### src/rtl/if_fetch_unit_if.sv
// ---------------------------------------------------------------------------
// if_fetch_unit_if
// Bundle of the fetch stage's instruction-memory handshake, decode handshake
// and next-PC control signals.
//   imem_req/imem_addr   fetch request and address (fetch unit -> memory)
//   imem_ack/imem_rdata  request completion and instruction word (memory -> fetch unit)
//   instr_valid/decode_ready  decode handshake
//   instr/opcode/func/pc_out  instruction presented to the decoder
//   PC_sel/cmp_true/rs_data   next-PC control from the decoder and datapath
//   misalign             sticky jr-target misalignment flag
//   instr_count          retired-instruction counter
// Modports: master = fetch unit side, slave = memory/decoder side.
// ---------------------------------------------------------------------------
interface if_fetch_unit_if #(
    parameter int unsigned CNT_W = 32
);
    logic             imem_req;
    logic [31:0]      imem_addr;
    logic             imem_ack;
    logic [31:0]      imem_rdata;
    logic             instr_valid;
    logic             decode_ready;
    logic [31:0]      instr;
    logic [5:0]       opcode;
    logic [5:0]       func;
    logic [31:0]      pc_out;
    logic [1:0]       PC_sel;
    logic             cmp_true;
    logic [31:0]      rs_data;
    logic             misalign;
    logic [CNT_W-1:0] instr_count;

    modport master (
        output imem_req, imem_addr, instr_valid, instr, opcode, func, pc_out,
               misalign, instr_count,
        input  imem_ack, imem_rdata, decode_ready, PC_sel, cmp_true, rs_data
    );

    modport slave (
        input  imem_req, imem_addr, instr_valid, instr, opcode, func, pc_out,
               misalign, instr_count,
        output imem_ack, imem_rdata, decode_ready, PC_sel, cmp_true, rs_data
    );
endinterface

### src/rtl/if_fetch_unit.sv
// ---------------------------------------------------------------------------
// if_fetch_unit
// Instruction-fetch stage: holds the PC, fetches over a req/ack handshake,
// latches the word into an instruction register, presents it to the decoder
// with a valid/ready handshake and computes the next PC on retirement.
// Ports:
//   clk   rising-edge clock
//   rstn  asynchronous active-low reset
//   bus   if_fetch_unit_if.master (memory, decode and next-PC signals)
// Parameters:
//   RESET_PC  PC loaded on reset
//   CNT_W     width of the retired-instruction counter
// ---------------------------------------------------------------------------
module if_fetch_unit #(
    parameter logic [31:0] RESET_PC = 32'h0000_3000,
    parameter int unsigned CNT_W    = 32
) (
    input  logic            clk,
    input  logic            rstn,
    if_fetch_unit_if.master bus
);

    typedef enum logic [1:0] {
        S_FETCH = 2'd0,
        S_WAIT  = 2'd1,
        S_VALID = 2'd2
    } state_t;

    localparam logic [CNT_W-1:0] CNT_ONE = CNT_W'(1);

    state_t           r_state;
    state_t           w_state_nxt;
    logic [31:0]      r_pc;
    logic [31:0]      r_pc_out;
    logic [31:0]      r_instr;
    logic             r_misalign;
    logic [CNT_W-1:0] r_count;

    logic             w_capture;
    logic             w_retire;
    logic [31:0]      w_pc4;
    logic [31:0]      w_br_off;
    logic [31:0]      w_next_pc;
    logic             w_jr_misalign;

    // State register
    always_ff @(posedge clk or negedge rstn) begin
        if (!rstn) begin
            r_state <= S_FETCH;
        end else begin
            r_state <= w_state_nxt;
        end
    end

    // Next state and handshake outputs. imem_req is a pure decode of the
    // state register: S_FETCH only launches the request, so the request is
    // seen from the first edge after reset onwards (while in S_WAIT).
    always_comb begin
        w_state_nxt     = r_state;
        w_capture       = 1'b0;
        w_retire        = 1'b0;
        bus.imem_req    = 1'b0;
        bus.instr_valid = 1'b0;
        case (r_state)
            S_FETCH: begin
                w_state_nxt = S_WAIT;
            end
            S_WAIT: begin
                bus.imem_req = 1'b1;
                if (bus.imem_ack) begin
                    w_capture   = 1'b1;
                    w_state_nxt = S_VALID;
                end
            end
            S_VALID: begin
                bus.instr_valid = 1'b1;
                if (bus.decode_ready) begin
                    w_retire    = 1'b1;
                    w_state_nxt = S_FETCH;
                end
            end
            default: begin
                w_state_nxt = S_FETCH;
            end
        endcase
    end

    // Next-PC selection from the held instruction and its address
    always_comb begin
        w_pc4         = r_pc_out + 32'd4;
        w_br_off      = {{14{r_instr[15]}}, r_instr[15:0], 2'b00};
        w_next_pc     = w_pc4;
        w_jr_misalign = 1'b0;
        case (bus.PC_sel)
            2'b00: w_next_pc = w_pc4;
            2'b01: w_next_pc = bus.cmp_true ? (w_pc4 + w_br_off) : w_pc4;
            2'b10: w_next_pc = {w_pc4[31:28], r_instr[25:0], 2'b00};
            2'b11: begin
                w_next_pc     = {bus.rs_data[31:2], 2'b00};
                w_jr_misalign = (bus.rs_data[1:0] != 2'b00);
            end
            default: w_next_pc = w_pc4;
        endcase
    end

    // Datapath registers
    always_ff @(posedge clk or negedge rstn) begin
        if (!rstn) begin
            r_pc       <= RESET_PC;
            r_pc_out   <= RESET_PC;
            r_instr    <= '0;
            r_misalign <= 1'b0;
            r_count    <= '0;
        end else begin
            if (w_capture) begin
                r_instr  <= bus.imem_rdata;
                r_pc_out <= r_pc;
            end
            if (w_retire) begin
                r_pc    <= w_next_pc;
                r_count <= r_count + CNT_ONE;
                if (w_jr_misalign) begin
                    r_misalign <= 1'b1;
                end
            end
        end
    end

    assign bus.imem_addr   = r_pc;
    assign bus.instr       = r_instr;
    assign bus.opcode      = r_instr[31:26];
    assign bus.func        = r_instr[5:0];
    assign bus.pc_out      = r_pc_out;
    assign bus.misalign    = r_misalign;
    assign bus.instr_count = r_count;

endmodule
### src/flat_wrapper.sv
// flat-port wrapper written by rule: the top's interface ports become plain ports
module if_fetch_unit_flat 
#(
    parameter logic [31:0] RESET_PC = 32'h0000_3000,
    parameter int unsigned CNT_W    = 32
)
  (clk, rstn, bus_imem_req, bus_imem_addr, bus_instr_valid, bus_instr, bus_opcode, bus_func, bus_pc_out, bus_misalign, bus_instr_count, bus_imem_ack, bus_imem_rdata, bus_decode_ready, bus_PC_sel, bus_cmp_true, bus_rs_data);
  if_fetch_unit_if #(.CNT_W(CNT_W)) bus_i ();
  input  logic clk;
  input  logic rstn;
  output wire logic [$bits(bus_i.imem_req)-1:0] bus_imem_req;
  output wire logic [$bits(bus_i.imem_addr)-1:0] bus_imem_addr;
  output wire logic [$bits(bus_i.instr_valid)-1:0] bus_instr_valid;
  output wire logic [$bits(bus_i.instr)-1:0] bus_instr;
  output wire logic [$bits(bus_i.opcode)-1:0] bus_opcode;
  output wire logic [$bits(bus_i.func)-1:0] bus_func;
  output wire logic [$bits(bus_i.pc_out)-1:0] bus_pc_out;
  output wire logic [$bits(bus_i.misalign)-1:0] bus_misalign;
  output wire logic [$bits(bus_i.instr_count)-1:0] bus_instr_count;
  input wire logic [$bits(bus_i.imem_ack)-1:0] bus_imem_ack;
  input wire logic [$bits(bus_i.imem_rdata)-1:0] bus_imem_rdata;
  input wire logic [$bits(bus_i.decode_ready)-1:0] bus_decode_ready;
  input wire logic [$bits(bus_i.PC_sel)-1:0] bus_PC_sel;
  input wire logic [$bits(bus_i.cmp_true)-1:0] bus_cmp_true;
  input wire logic [$bits(bus_i.rs_data)-1:0] bus_rs_data;
  assign bus_imem_req = bus_i.imem_req;
  assign bus_imem_addr = bus_i.imem_addr;
  assign bus_instr_valid = bus_i.instr_valid;
  assign bus_instr = bus_i.instr;
  assign bus_opcode = bus_i.opcode;
  assign bus_func = bus_i.func;
  assign bus_pc_out = bus_i.pc_out;
  assign bus_misalign = bus_i.misalign;
  assign bus_instr_count = bus_i.instr_count;
  assign bus_i.imem_ack = bus_imem_ack;
  assign bus_i.imem_rdata = bus_imem_rdata;
  assign bus_i.decode_ready = bus_decode_ready;
  assign bus_i.PC_sel = bus_PC_sel;
  assign bus_i.cmp_true = bus_cmp_true;
  assign bus_i.rs_data = bus_rs_data;
  if_fetch_unit #(.RESET_PC(RESET_PC), .CNT_W(CNT_W)) u_core (.clk(clk), .rstn(rstn), .bus(bus_i));
endmodule
### config.mk
export PLATFORM = asap7
export DESIGN_NAME = if_fetch_unit_flat
export DESIGN_NICKNAME = d
export VERILOG_FILES = /design/src/rtl/if_fetch_unit_if.sv /design/src/rtl/if_fetch_unit.sv /design/src/flat_wrapper.sv
export SDC_FILE = /design/constraint.sdc
export NUM_CORES = 1
export LEC_CHECK = 0
export BUFFER_PORTS_ARGS = -buffer_cell BUFx4_ASAP7_75t_R
export CORE_UTILIZATION = 57
export CORNER = BC
export CTS_BUF_LIST = BUFx8_ASAP7_75t_R
export DETAILED_ROUTE_END_ITERATION = 8
export PLACE_DENSITY = 0.9
export SKIP_CTS_REPAIR_TIMING = 1
export SLEW_MARGIN = 20
export SYNTH_ARGS = -nofsm -noshare
export SYNTH_HDL_FRONTEND = slang
export SYNTH_SLANG_ARGS = --single-unit
### constraint.sdc
# times in ps, capacitances in fF
create_clock -name clk -period 400 [get_ports clk]
set_input_delay 40 -clock clk [delete_from_list [all_inputs] [get_ports clk]]
set_output_delay 40 -clock clk [all_outputs]
set_load 5 [all_outputs]
### asap7_excerpts/config.mk
# Some lines of asap7/config.mk
# A value set with ?= is a default, which the design's own settings replace.
export DONT_USE_CELLS          = *x1p*_ASAP7* *xp*_ASAP7*
export DONT_USE_CELLS          += SDF* ICG*
export IO_PLACER_H             ?= M4
export IO_PLACER_V             ?= M5
export MIN_ROUTING_LAYER       ?= M2
export MIN_CLK_ROUTING_LAYER   ?= M4
export MAX_ROUTING_LAYER       ?= M7
### asap7_excerpts/tech.lef
# Some lines of asap7/lef/asap7_tech_1x_201209.lef
LAYER M1
  TYPE ROUTING ;
  DIRECTION VERTICAL ;
  PITCH 0.036 ;
  WIDTH 0.018 ;
END M1
LAYER M2
  TYPE ROUTING ;
  DIRECTION HORIZONTAL ;
  WIDTH 0.018 ;
  PITCH 0.045 0.036 ;
END M2
LAYER M3
  TYPE ROUTING ;
  DIRECTION VERTICAL ;
  PITCH 0.036 ;
  WIDTH 0.018 ;
END M3
LAYER M4
  TYPE ROUTING ;
  DIRECTION HORIZONTAL ;
  PITCH 0.048 ;
  WIDTH 0.024 ;
END M4
LAYER M5
  TYPE ROUTING ;
  DIRECTION VERTICAL ;
  PITCH 0.048 ;
  WIDTH 0.024 ;
END M5
LAYER M6
  TYPE ROUTING ;
  DIRECTION HORIZONTAL ;
  PITCH 0.064 ;
  WIDTH 0.032 ;
END M6
LAYER M7
  TYPE ROUTING ;
  DIRECTION VERTICAL ;
  PITCH 0.064 ;
  WIDTH 0.032 ;
  TYPE ROUTING ;
  DIRECTION VERTICAL ;
END M7
# Some lines of asap7/lef/asap7sc7p5t_28_R_1x_220121a.lef
SITE asap7sc7p5t
  CLASS CORE ;
  SIZE 0.054 BY 0.270 ;
END asap7sc7p5t
### asap7_excerpts/setRC.tcl
# Some lines of asap7/setRC.tcl
# Resistance in kohm and capacitance in fF, per um of wire. Final timing uses extracted values instead.
set_layer_rc -layer M2 -resistance 4.62311E-02 -capacitance 1.84542E-01
set_layer_rc -layer M3 -resistance 3.63251E-02 -capacitance 1.53955E-01
set_layer_rc -layer M4 -resistance 2.03083E-02 -capacitance 1.89434E-01
set_layer_rc -layer M5 -resistance 1.93005E-02 -capacitance 1.71593E-01
set_layer_rc -layer M6 -resistance 1.18619E-02 -capacitance 1.76146E-01
set_layer_rc -layer M7 -resistance 1.25311E-02 -capacitance 1.47030E-01
set_wire_rc -signal -resistance 3.23151E-02 -capacitance 1.73323E-01
set_wire_rc -clock -resistance 5.13971E-02 -capacitance 1.44549E-01
### asap7_excerpts/cells.lib
/* Excerpt of the cell library that the flow read, with its values unchanged. It holds, for a
   selection of cell families, the type with the most total area after synthesis of the first run.
   Some cells of the worst setup path after layout of the first run are included. Delay tables are
   given for some arcs of that path. Of an arc's conditions, only those that set its delay on the
   path are kept. Units and nominal conditions, the same in each file, are given once. Other cells,
   attributes and tables are omitted. */
/* asap7/lib/NLDM/asap7sc7p5t_AO_RVT_FF_nldm_211120.lib.gz */
library (asap7sc7p5t_AO_RVT_FF_nldm_211120) {
  delay_model : table_lookup;
  capacitive_load_unit (1,ff);
  leakage_power_unit : "1pW";
  time_unit : "1ps";
  voltage_unit : "1V";
  nom_temperature : 0;
  nom_voltage : 0.77;
  operating_conditions (PVT_0P77V_0C) {
    process : 1;
    temperature : 0;
    voltage : 0.77;
  }
  lu_table_template (delay_template_7x7_x1) {
    variable_1 : input_net_transition;
    variable_2 : total_output_net_capacitance;
  }
  cell (AO21x1_ASAP7_75t_R) {
    area : 0.08748;
    leakage_power () {
      value : 82.0151;
    }
    pin (Y) {
      direction : output;
      function : "(A1 * A2) + (B)";
    }
    pin (A1) {
      direction : input;
      capacitance : 0.620008;
    }
    pin (A2) {
      direction : input;
      capacitance : 0.634173;
    }
    pin (B) {
      direction : input;
      capacitance : 0.634463;
    }
  }
  cell (AO32x1_ASAP7_75t_R) {
    area : 0.11664;
    pin (Y) {
      direction : output;
      function : "(A1 * A2 * A3) + (B1 * B2)";
      timing () {
        related_pin : "A2";
        timing_sense : positive_unate;
        timing_type : combinational;
        when : "(A1 * A3 * B1 * !B2)";
        cell_fall (delay_template_7x7_x1) {
          index_1 ("5, 10, 20, 40, 80, 160, 320");
          index_2 ("0.72, 1.44, 2.88, 5.76, 11.52, 23.04, 46.08");
          values ( \
            "20.2424, 22.6815, 26.7646, 33.937, 47.5097, 74.217, 127.483", \
            "21.3967, 23.839, 27.9285, 35.1319, 48.7043, 75.415, 128.674", \
            "23.6934, 26.1286, 30.1894, 37.3923, 50.9531, 77.6618, 130.921", \
            "27.67, 30.1385, 34.2871, 41.5321, 55.1394, 81.8479, 135.121", \
            "33.7768, 36.3974, 40.6755, 48.0436, 61.6876, 88.4024, 141.656", \
            "43.0554, 45.8891, 50.3914, 57.974, 71.7443, 98.5528, 151.879", \
            "57.7046, 60.8854, 65.8004, 73.7967, 87.7961, 114.636, 167.954" \
          );
        }
      }
    }
    pin (A1) {
      direction : input;
      capacitance : 0.555933;
    }
    pin (A2) {
      direction : input;
      capacitance : 0.469737;
    }
    pin (A3) {
      direction : input;
      capacitance : 0.517448;
    }
    pin (B1) {
      direction : input;
      capacitance : 0.485909;
    }
    pin (B2) {
      direction : input;
      capacitance : 0.443089;
    }
  }
}
/* asap7/lib/NLDM/asap7sc7p5t_OA_RVT_FF_nldm_211120.lib.gz */
library (asap7sc7p5t_OA_RVT_FF_nldm_211120) {
  cell (OA21x2_ASAP7_75t_R) {
    area : 0.10206;
    leakage_power () {
      value : 118.393;
    }
    pin (Y) {
      direction : output;
      function : "(A1 * B) + (A2 * B)";
    }
    pin (A1) {
      direction : input;
      capacitance : 0.618357;
    }
    pin (A2) {
      direction : input;
      capacitance : 0.64849;
    }
    pin (B) {
      direction : input;
      capacitance : 0.636321;
    }
  }
}
/* asap7/lib/NLDM/asap7sc7p5t_SIMPLE_RVT_FF_nldm_211120.lib.gz */
library (asap7sc7p5t_SIMPLE_RVT_FF_nldm_250407) {
  lu_table_template (delay_template_7x7) {
    variable_1 : input_net_transition;
    variable_2 : total_output_net_capacitance;
  }
  cell (AND3x1_ASAP7_75t_R) {
    area : 0.08748;
    pin (Y) {
      direction : output;
      function : "(A * B * C)";
      timing () {
        related_pin : "B";
        timing_sense : positive_unate;
        timing_type : combinational;
        cell_fall (delay_template_7x7) {
          index_1 ("5, 10, 20, 40, 80, 160, 320");
          index_2 ("0.72, 1.44, 2.88, 5.76, 11.52, 23.04, 46.08");
          values ( \
            "10.8454, 12.7687, 16.2732, 23.0114, 36.3537, 62.9726, 116.187", \
            "12.4947, 14.4225, 17.9346, 24.6822, 38.0235, 64.6579, 117.846", \
            "15.1641, 17.1399, 20.6945, 27.4595, 40.8074, 67.4398, 120.656", \
            "18.8253, 20.8739, 24.4796, 31.3095, 44.6898, 71.3303, 124.556", \
            "23.7961, 25.9827, 29.6995, 36.5348, 49.9516, 76.6441, 129.84", \
            "30.5051, 32.9509, 36.8865, 43.797, 57.201, 83.882, 137.18", \
            "39.6131, 42.4419, 46.8065, 54.0405, 67.4472, 94.164, 147.423" \
          );
        }
      }
    }
    pin (A) {
      direction : input;
      capacitance : 0.653322;
    }
    pin (B) {
      direction : input;
      capacitance : 0.612447;
    }
    pin (C) {
      direction : input;
      capacitance : 0.645417;
    }
  }
  cell (XNOR2x2_ASAP7_75t_R) {
    area : 0.16038;
    cell_leakage_power : 154.365;
    leakage_power () {
      value : 154.365;
    }
    pin (Y) {
      direction : output;
      function : "(A * B) + (!A * !B)";
    }
    pin (A) {
      direction : input;
      capacitance : 1.08224;
    }
    pin (B) {
      direction : input;
      capacitance : 1.01434;
    }
  }
}
/* asap7/lib/NLDM/asap7sc7p5t_SEQ_RVT_FF_nldm_220123.lib */
library (asap7sc7p5t_SEQ_RVT_FF_nldm_220123) {
  cell (DFFASRHQNx1_ASAP7_75t_R) {
    area : 0.37908;
    leakage_power () {
      value : 190.671;
    }
    pin (QN) {
      direction : output;
      function : "IQN";
    }
    pin (CLK) {
      direction : input;
      capacitance : 0.503152;
    }
    pin (D) {
      direction : input;
      capacitance : 0.623429;
    }
    pin (RESETN) {
      direction : input;
      capacitance : 0.802909;
    }
    pin (SETN) {
      direction : input;
      capacitance : 1.16446;
    }
    ff (IQN,IQNN) {
      clear : "!SETN";
      clocked_on : "CLK";
      next_state : "!D";
      preset : "!RESETN";
    }
  }
}
# Cells and area after synthesis of the first run, for the excerpt's cell types
# synth_cell_usage
cell	n	area_um2
DFFASRHQNx1	131	49.659
XNOR2x2	74	11.868
AO21x1	109	9.535
OA21x2	75	7.654
AND3x1	39	3.412
AO32x1	10	1.166
other types (39)	709	66.558
all cells	1147	149.853

# Cell delays on the worst setup path of the routed design of the first run
# Extracted parasitics: loads include the wires, and delays are computed at the effective capacitance, not at the whole load.
# layout_path_start
kind	flip-flop to flip-flop
launch_clock_arrival_ps	49.0
# layout_arcs
cell	pins	edges	wire_delay_in_ps	input_slew_ps	load_cap_fF	cell_delay_ps
DFFASRHQNx1	CLK -> QN	rise -> fall	0.0	13.3	5.79	58.6
BUFx3	A -> Y	fall -> fall	0.6	41.9	2.12	22.5
OR5x1	A -> Y	fall -> fall	0.2	8.4	6.36	43.1
OR3x1	C -> Y	fall -> fall	1.3	42.1	2.12	29.7
BUFx3	A -> Y	fall -> fall	0.3	16.5	5.31	19.3
OR2x2	A -> Y	fall -> fall	0.2	13.0	4.14	22.6
AND3x1	B -> Y	fall -> fall	0.3	15.3	3.04	19.7
OR4x1	A -> Y	fall -> fall	0.2	18.2	1.40	27.6
AO32x1	A2 -> Y	fall -> fall	0.1	13.9	1.95	26.1
OA31x2	A2 -> Y	fall -> fall	0.2	14.9	4.50	23.3
OA211x2	A2 -> Y	fall -> fall	1.4	19.4	0.75	25.1
AO21x1	B -> Y	fall -> fall	0.1	10.1	2.68	21.3
AO21x1	A2 -> Y	fall -> fall	0.5	18.6	0.48	16.4
OA211x2	C -> Y	fall -> fall	0.0	7.5	0.70	26.4
# layout_path_end
arrival_time_ps	436.3
required_time_ps	444.6
path_slack_ps	8.3

==> run summary, run 1 <==
Status -> finished with violations
Failing checks -> hold timing
# port buffers -> 213
Final ANT Viol Nets -> 0
M4 usage -> 5.80%
Endpoints failing setup -> 0
Remaining DRCs -> 0
RSZ-0062 raised after global routing -> false
Crit. End Element -> flop
Fin nets -> 1533
Arrival @ worst endpoint -> 436 ps
Drt first pass iters -> 4
Yosys warns -> 1
Fin crit share -> 97.9%
Mapped Avg Cell Area -> 0.131 um^2
First-pass GRT wire length -> 5820 um
Hold WS -> -0.995 ps
Hold Path Class -> input port to async pin
Placed cells -> 1557
Htree depth -> 4
Overflow after GRT -> 0
Worst-case reg-to-reg path depth -> 13
Core area -> 257 um^2
Setup crit start kind -> flop
Yosys reg bits -> 131
Max Root-Sink Buffers -> 2
Rows -> 59
Worst-margin pin slew -> 197 ps
Number of global-route vias before repair -> 11360
Finished Layout Cells -> 1591
Final hold violation count -> 2
Starting Density -> 58.3%
Antenna Cells -> 0
M2 GRT Util -> 30.0%
Setup TNS -> 0 ps
CTS tree -> built
Worst Path Required -> 445 ps
Number of top-level pins -> 214
Clock skew -> 5.13 ps
Total of max-cap violations -> 0
# clock sinks -> 131
Top-count cell post-synth -> INVx1
Seq/Total Area, Yosys -> 33.1%
Via density -> 7.79
Pin count of the biggest net entering global routing -> 74
Via count -> 12396
Initial DRC Count -> 281
Placer Congestion -> 0.596
Max-slew headroom -> 38.5%
Die Y -> 18.2 um
Synth cell types -> 45
PD cells -> 25800 nW/um^2
GR peak layer -> M2
Max frequency -> 2550 MHz
Post-Syn Instances -> 1147
Root Driver -> BUFx8
Mapped Area -> 150 um^2
HPWL Detailed -> 2870 um
M3 Usage GRT -> 27.8%
Max Fanout on Critical Path -> 7
Top area cells in the synthesized netlist -> DFFASRHQNx1, XNOR2x2, AO21x1, OA21x2, AND2x2
Area Overhead vs Synth -> 21.4%
Top_reg_cell synth -> DFFASRHQNx1
Post-layout util -> 70.7%
DR WL/cell -> 2.39 um
Tmin final -> 392 ps
Max IR drop VDD -> 0.00982 V
Lkg Pwr -> 0.102 uW
Critical path type -> flop to flop
Share of the synthesized area in the top cell type -> 33.1%
Tot GR Track Use -> 13.7%
Die X-Extent -> 18.2 um
Pins over their slew limit -> 0
Post-synth top area cell -> DFFASRHQNx1
CTS buffer count -> 17
Ratio of cells with drive above 1 in the final layout -> 39.6%
Clock Latency Late Sink -> 50 ps
Die area -> 332 um^2
Clock Pin Slew Worst Setup and Hold Paths -> 14 ps
Commonest cells post-synth -> INVx1, DFFASRHQNx1, AO21x1
Async S/R FF share, synth -> 100%
Routed wire length -> 3800 um
## metrics by stage
step / setup WS, ps / power (uW) / instance area (um^2)
after floorplan: 22.3 / 3560 / 156
after global placement: 9.10 / 4180 / 177
after detailed placement: 2.77 / 4210 / 177
after CTS: -1.72 / 4660 / 182
after global routing: 1.63 / 4810 / 182
final: 8.34 / 4690 / 182
## area by class of cell
class                   count  area, um^2
inverters                 140        6.14
repair buffers            241        24.3
tie cells                 131        5.73
multi-input cells         798        88.2
clock buffers              17        2.97
clock inverters            15        1.50
flip-flops and latches    131        49.7
well taps                 118        3.44
fillers                  1260        75.3
## worst max-delay path: stages, from the launching register on
cell	delay, ps
DFFASRHQNx1	59
BUFx3	23
OR5x1	43
OR3x1	30
BUFx3	19
OR2x2	23
AND3x1	20
OR4x1	28
AO32x1	26
OA31x2	23
OA211x2	25
AO21x1	21
AO21x1	16
OA211x2	26
## sequential cells by signal (all words and copies together), names as in the netlist
signal,flops
u_core.bus.pc_out,32
u_core.bus.imem_addr,32
u_core.bus.instr_count,32
u_core.bus.instr,32
u_core.r_state,2
u_core.bus.misalign,1
## final timing paths
path | startpoint | slack, ps | endpoint
max | u_core.bus.pc_out[2] | 8 | u_core.bus.imem_addr[28]
min | rstn | -1 | u_core.bus.instr[26]
max reg2reg | u_core.bus.pc_out[2] | 8 | u_core.bus.imem_addr[28]
min reg2reg | u_core.bus.imem_addr[18] | 44 | u_core.bus.imem_addr[18]
max in group asynchronous | rstn | 282 | u_core.bus.imem_addr[16]
min in group clk | bus_rs_data[5] | 13 | u_core.bus.imem_addr[5]
## cell families after synthesis
family	Yosys count	share of synthesized area, %
xor gates and xnor gates	80	8.57
AOI/OAI and AO/OA	338	26.3
adders and majority gates	5	0.535
other	1	0.0292
buffers and inverters	217	8.01
DFF	131	33.1
and+or+nand+nor	375	23.5
## layer usage
metal  part of all wire [%]  wire, um
M7                        0         0
M6                        0         0
M5                      4.3       163
M4                       16       611
M3                       49      1860
M2                       31      1160
## cell usage in the layout (no fill, tap or decap), types with 18 or more instances in the layout
| cell type | instances |
|---|---|
| AND2x2 | 84 |
| AND3x1 | 38 |
| AO21x1 | 109 |
| AO221x1 | 19 |
| BUFx3 | 26 |
| BUFx4 | 213 |
| DFFASRHQNx1 | 131 |
| INVx1 | 140 |
| NAND2x1 | 72 |
| NOR2x1 | 35 |
| OA211x2 | 18 |
| OA21x2 | 75 |
| OAI21x1 | 31 |
| OR2x2 | 18 |
| OR3x1 | 51 |
| OR4x1 | 22 |
| TIEHIx1 | 131 |
| XNOR2x2 | 74 |
## power by group
group          total (uW)  internal, uW  switching (uW)  leakage, uW
logic                3230          1570            1660       0.0831
registers            1010           783             232       0.0156
clock network         444           214             230      0.00355
Note: power is estimated with default switching activity, not from simulation.
==> inputs of run 2 (changes only) <==
Clock period 400 ps to 470 ps, I/O delays scaled along.
==> run summary, run 2 (synthesized netlist as in run 1, its figures left out) <==
Status -> completed (was finished with violations)
Setup crit start kind -> flop (unchanged)
Starting Density -> 58.3% (unchanged)
Final WS setup -> 48.5 ps (was 8.34 ps)
Via count -> 12173 (was 12396)
Clock skew -> 5.76 ps (was 5.13 ps)
GR peak layer -> M2 (unchanged)
Worst-case reg-to-reg path depth -> 11 (was 13)
Hold WS -> 9.41 ps (was -0.995 ps)
M4 usage -> 5.03% (was 5.80%)
Max IR drop VDD -> 0.00939 V (was 0.00982 V)
M2 GRT Util -> 31.9% (was 30.0%)
Number of top-level pins -> 214 (unchanged)
Slowest CP cell -> OR4x1 (was DFFASRHQNx1)
Placer Congestion -> 0.607 (was 0.596)
Routed wire length -> 3770 um (was 3800 um)
Worst Path Required -> 503 ps (was 445 ps)
Ratio of cells with drive above 1 in the final layout -> 38.7% (was 39.6%)
Rows -> 59 (unchanged)
Max frequency -> 2370 MHz (was 2550 MHz)
Die area -> 332 um^2 (unchanged)
Most frequent cells in the layout -> BUFx4, INVx1, DFFASRHQNx1, TIEHIx1, AO21x1 (unchanged)
Final ANT Viol Nets -> 0 (unchanged)
CTS tree -> built (unchanged)
# clock sinks -> 131 (unchanged)
HPWL Detailed -> 2810 um (was 2870 um)
Top cell by count, worst path -> OR2x2
# port buffers -> 213 (unchanged)
Overflow after GRT -> 0 (unchanged)
Max Root-Sink Buffers -> 2 (unchanged)
Clock Pin Slew Worst Setup and Hold Paths -> 16 ps (was 14 ps)
Clock Latency Late Sink -> 50 ps (about the same)
Fin nets -> 1513 (was 1533)
Post-layout util -> 70.1% (was 70.7%)
Drt first pass iters -> 4 (unchanged)
PD cells -> 21900 nW/um^2 (was 25800 nW/um^2)
Initial DRC Count -> 413 (was 281)
Endpoints failing setup -> 0 (unchanged)
Hold Path Class -> input port to async pin (unchanged)
Die Y -> 18.2 um (unchanged)
Fin crit share -> 89.7% (was 97.9%)
Leading cell type in the layout, fill and taps excluded -> BUFx4 (unchanged)
Total of max-cap violations -> 0 (unchanged)
Root Driver -> BUFx8 (unchanged)
Max Fanout on Critical Path -> 14 (was 7)
Final hold violation count -> 0 (was 2)
Crit-path max cell delay -> 64 ps (was 59 ps)
Worst R2R End -> u_core.bus.imem_addr[22] (was u_core.bus.imem_addr[28])
CTS buffer count -> 17 (unchanged)
Crit. End Element -> flop (unchanged)
Critical path type -> flop to flop (unchanged)
Via density -> 7.75 (was 7.79)
Reg-to-reg startpoint -> u_core.bus.pc_out[2] (unchanged)
Htree depth -> 4 (unchanged)
Pin count of the biggest net entering global routing -> 74 (unchanged)
M3 Usage GRT -> 27.6% (was 27.8%)
Worst-margin pin slew -> 200 ps (was 197 ps)
DR WL/cell -> 2.40 um (was 2.39 um)
Place WS -> 57.6 ps (was 2.77 ps)
Critical-path cell list -> OR4x1 -> OR2x2 -> OR3x1 -> AO221x1 -> OAI21x1 -> AND5x1 -> AO32x1 -> OR2x2 -> AO21x1 -> XNOR2x2 -> OA21x2 (was BUFx3 -> OR5x1 -> OR3x1 -> BUFx3 -> OR2x2 -> AND3x1 -> OR4x1 -> AO32x1 -> OA31x2 -> OA211x2 -> AO21x1 -> AO21x1 -> OA211x2)
Tot GR Track Use -> 13.8% (was 13.7%)
Setup TNS -> 0 ps (unchanged)
Area Overhead vs Synth -> 20.3% (was 21.4%)
Lkg Pwr -> 0.101 uW (was 0.102 uW)
Remaining DRCs -> 0 (unchanged)
Pins over their slew limit -> 0 (unchanged)
Antenna Cells -> 0 (unchanged)
Worst reg-to-reg setup slack -> 48 ps (was 8 ps)
Tmin final -> 422 ps (was 392 ps)
Die X-Extent -> 18.2 um (unchanged)
RSZ-0062 raised after global routing -> false (unchanged)
Arrival @ worst endpoint -> 455 ps (was 436 ps)
Max-slew headroom -> 37.6% (was 38.5%)
First-pass GRT wire length -> 5840 um (was 5820 um)
Core area -> 257 um^2 (unchanged)
Number of global-route vias before repair -> 11277 (was 11360)
[run 2: power breakdown]
| part | internal, uW | switching [uW] | total (uW) |
|---|---|---|---|
| Clock | 192 | 194 | 386 |
| Combinational | 1300 | 1380 | 2690 |
| Sequential | 666 | 218 | 884 |
[run 2: metal layers]
metal  wire length [um]  up-vias
M2                 1190     6534
M5                  129        0
M7                    0        -
M1                    -     4407
M6                    0        0
M3                 1840     1065
M4                  613      167
[run 2: final cells by class]
class | count | area [um^2]
Multi-Input combinational cell | 798 | 88.2
Inverter | 140 | 6.14
Clock inverter | 14 | 1.47
Timing Repair Buffer | 221 | 22.6
Sequential cell | 131 | 49.7
Tap cell | 118 | 3.44
Tie cell | 131 | 5.73
Clock buffer | 18 | 3.15
Fill cell | 1275 | 76.9
[run 2: worst max path at each step]
stage | from | endpoint | cells past startpoint
2_1_floorplan | u_core.bus.instr[0] | u_core.bus.imem_addr[30] | 15
3_3_place_gp | u_core.bus.pc_out[2] | u_core.bus.imem_addr[30] | 11
3_5_place_dp | u_core.bus.pc_out[2] | u_core.bus.imem_addr[30] | 11
4_1_cts | u_core.bus.pc_out[2] | u_core.bus.imem_addr[22] | 11
5_1_grt | u_core.bus.pc_out[2] | u_core.bus.imem_addr[22] | 11
6_report | u_core.bus.pc_out[2] | u_core.bus.imem_addr[22] | 11
[run 2: worst max-delay path: cells and delay by family (launching register included)]
kind            cells  cell delay (ps)
xor+xnor            1               21
flops               1               62
compound gates      5              109
simple gates        5              202
[run 2: metrics by stage]
| step | instance area (um^2) | power, uW | std cells |
|---|---|---|---|
| floorplan | 156 | 3030 | 1277 |
| global placement | 176 | 3520 | 1539 |
| detailed placement | 176 | 3550 | 1539 |
| CTS | 180 | 3940 | 1571 |
| global route | 180 | 4060 | 1571 |
| finish | 180 | 3960 | 1571 |
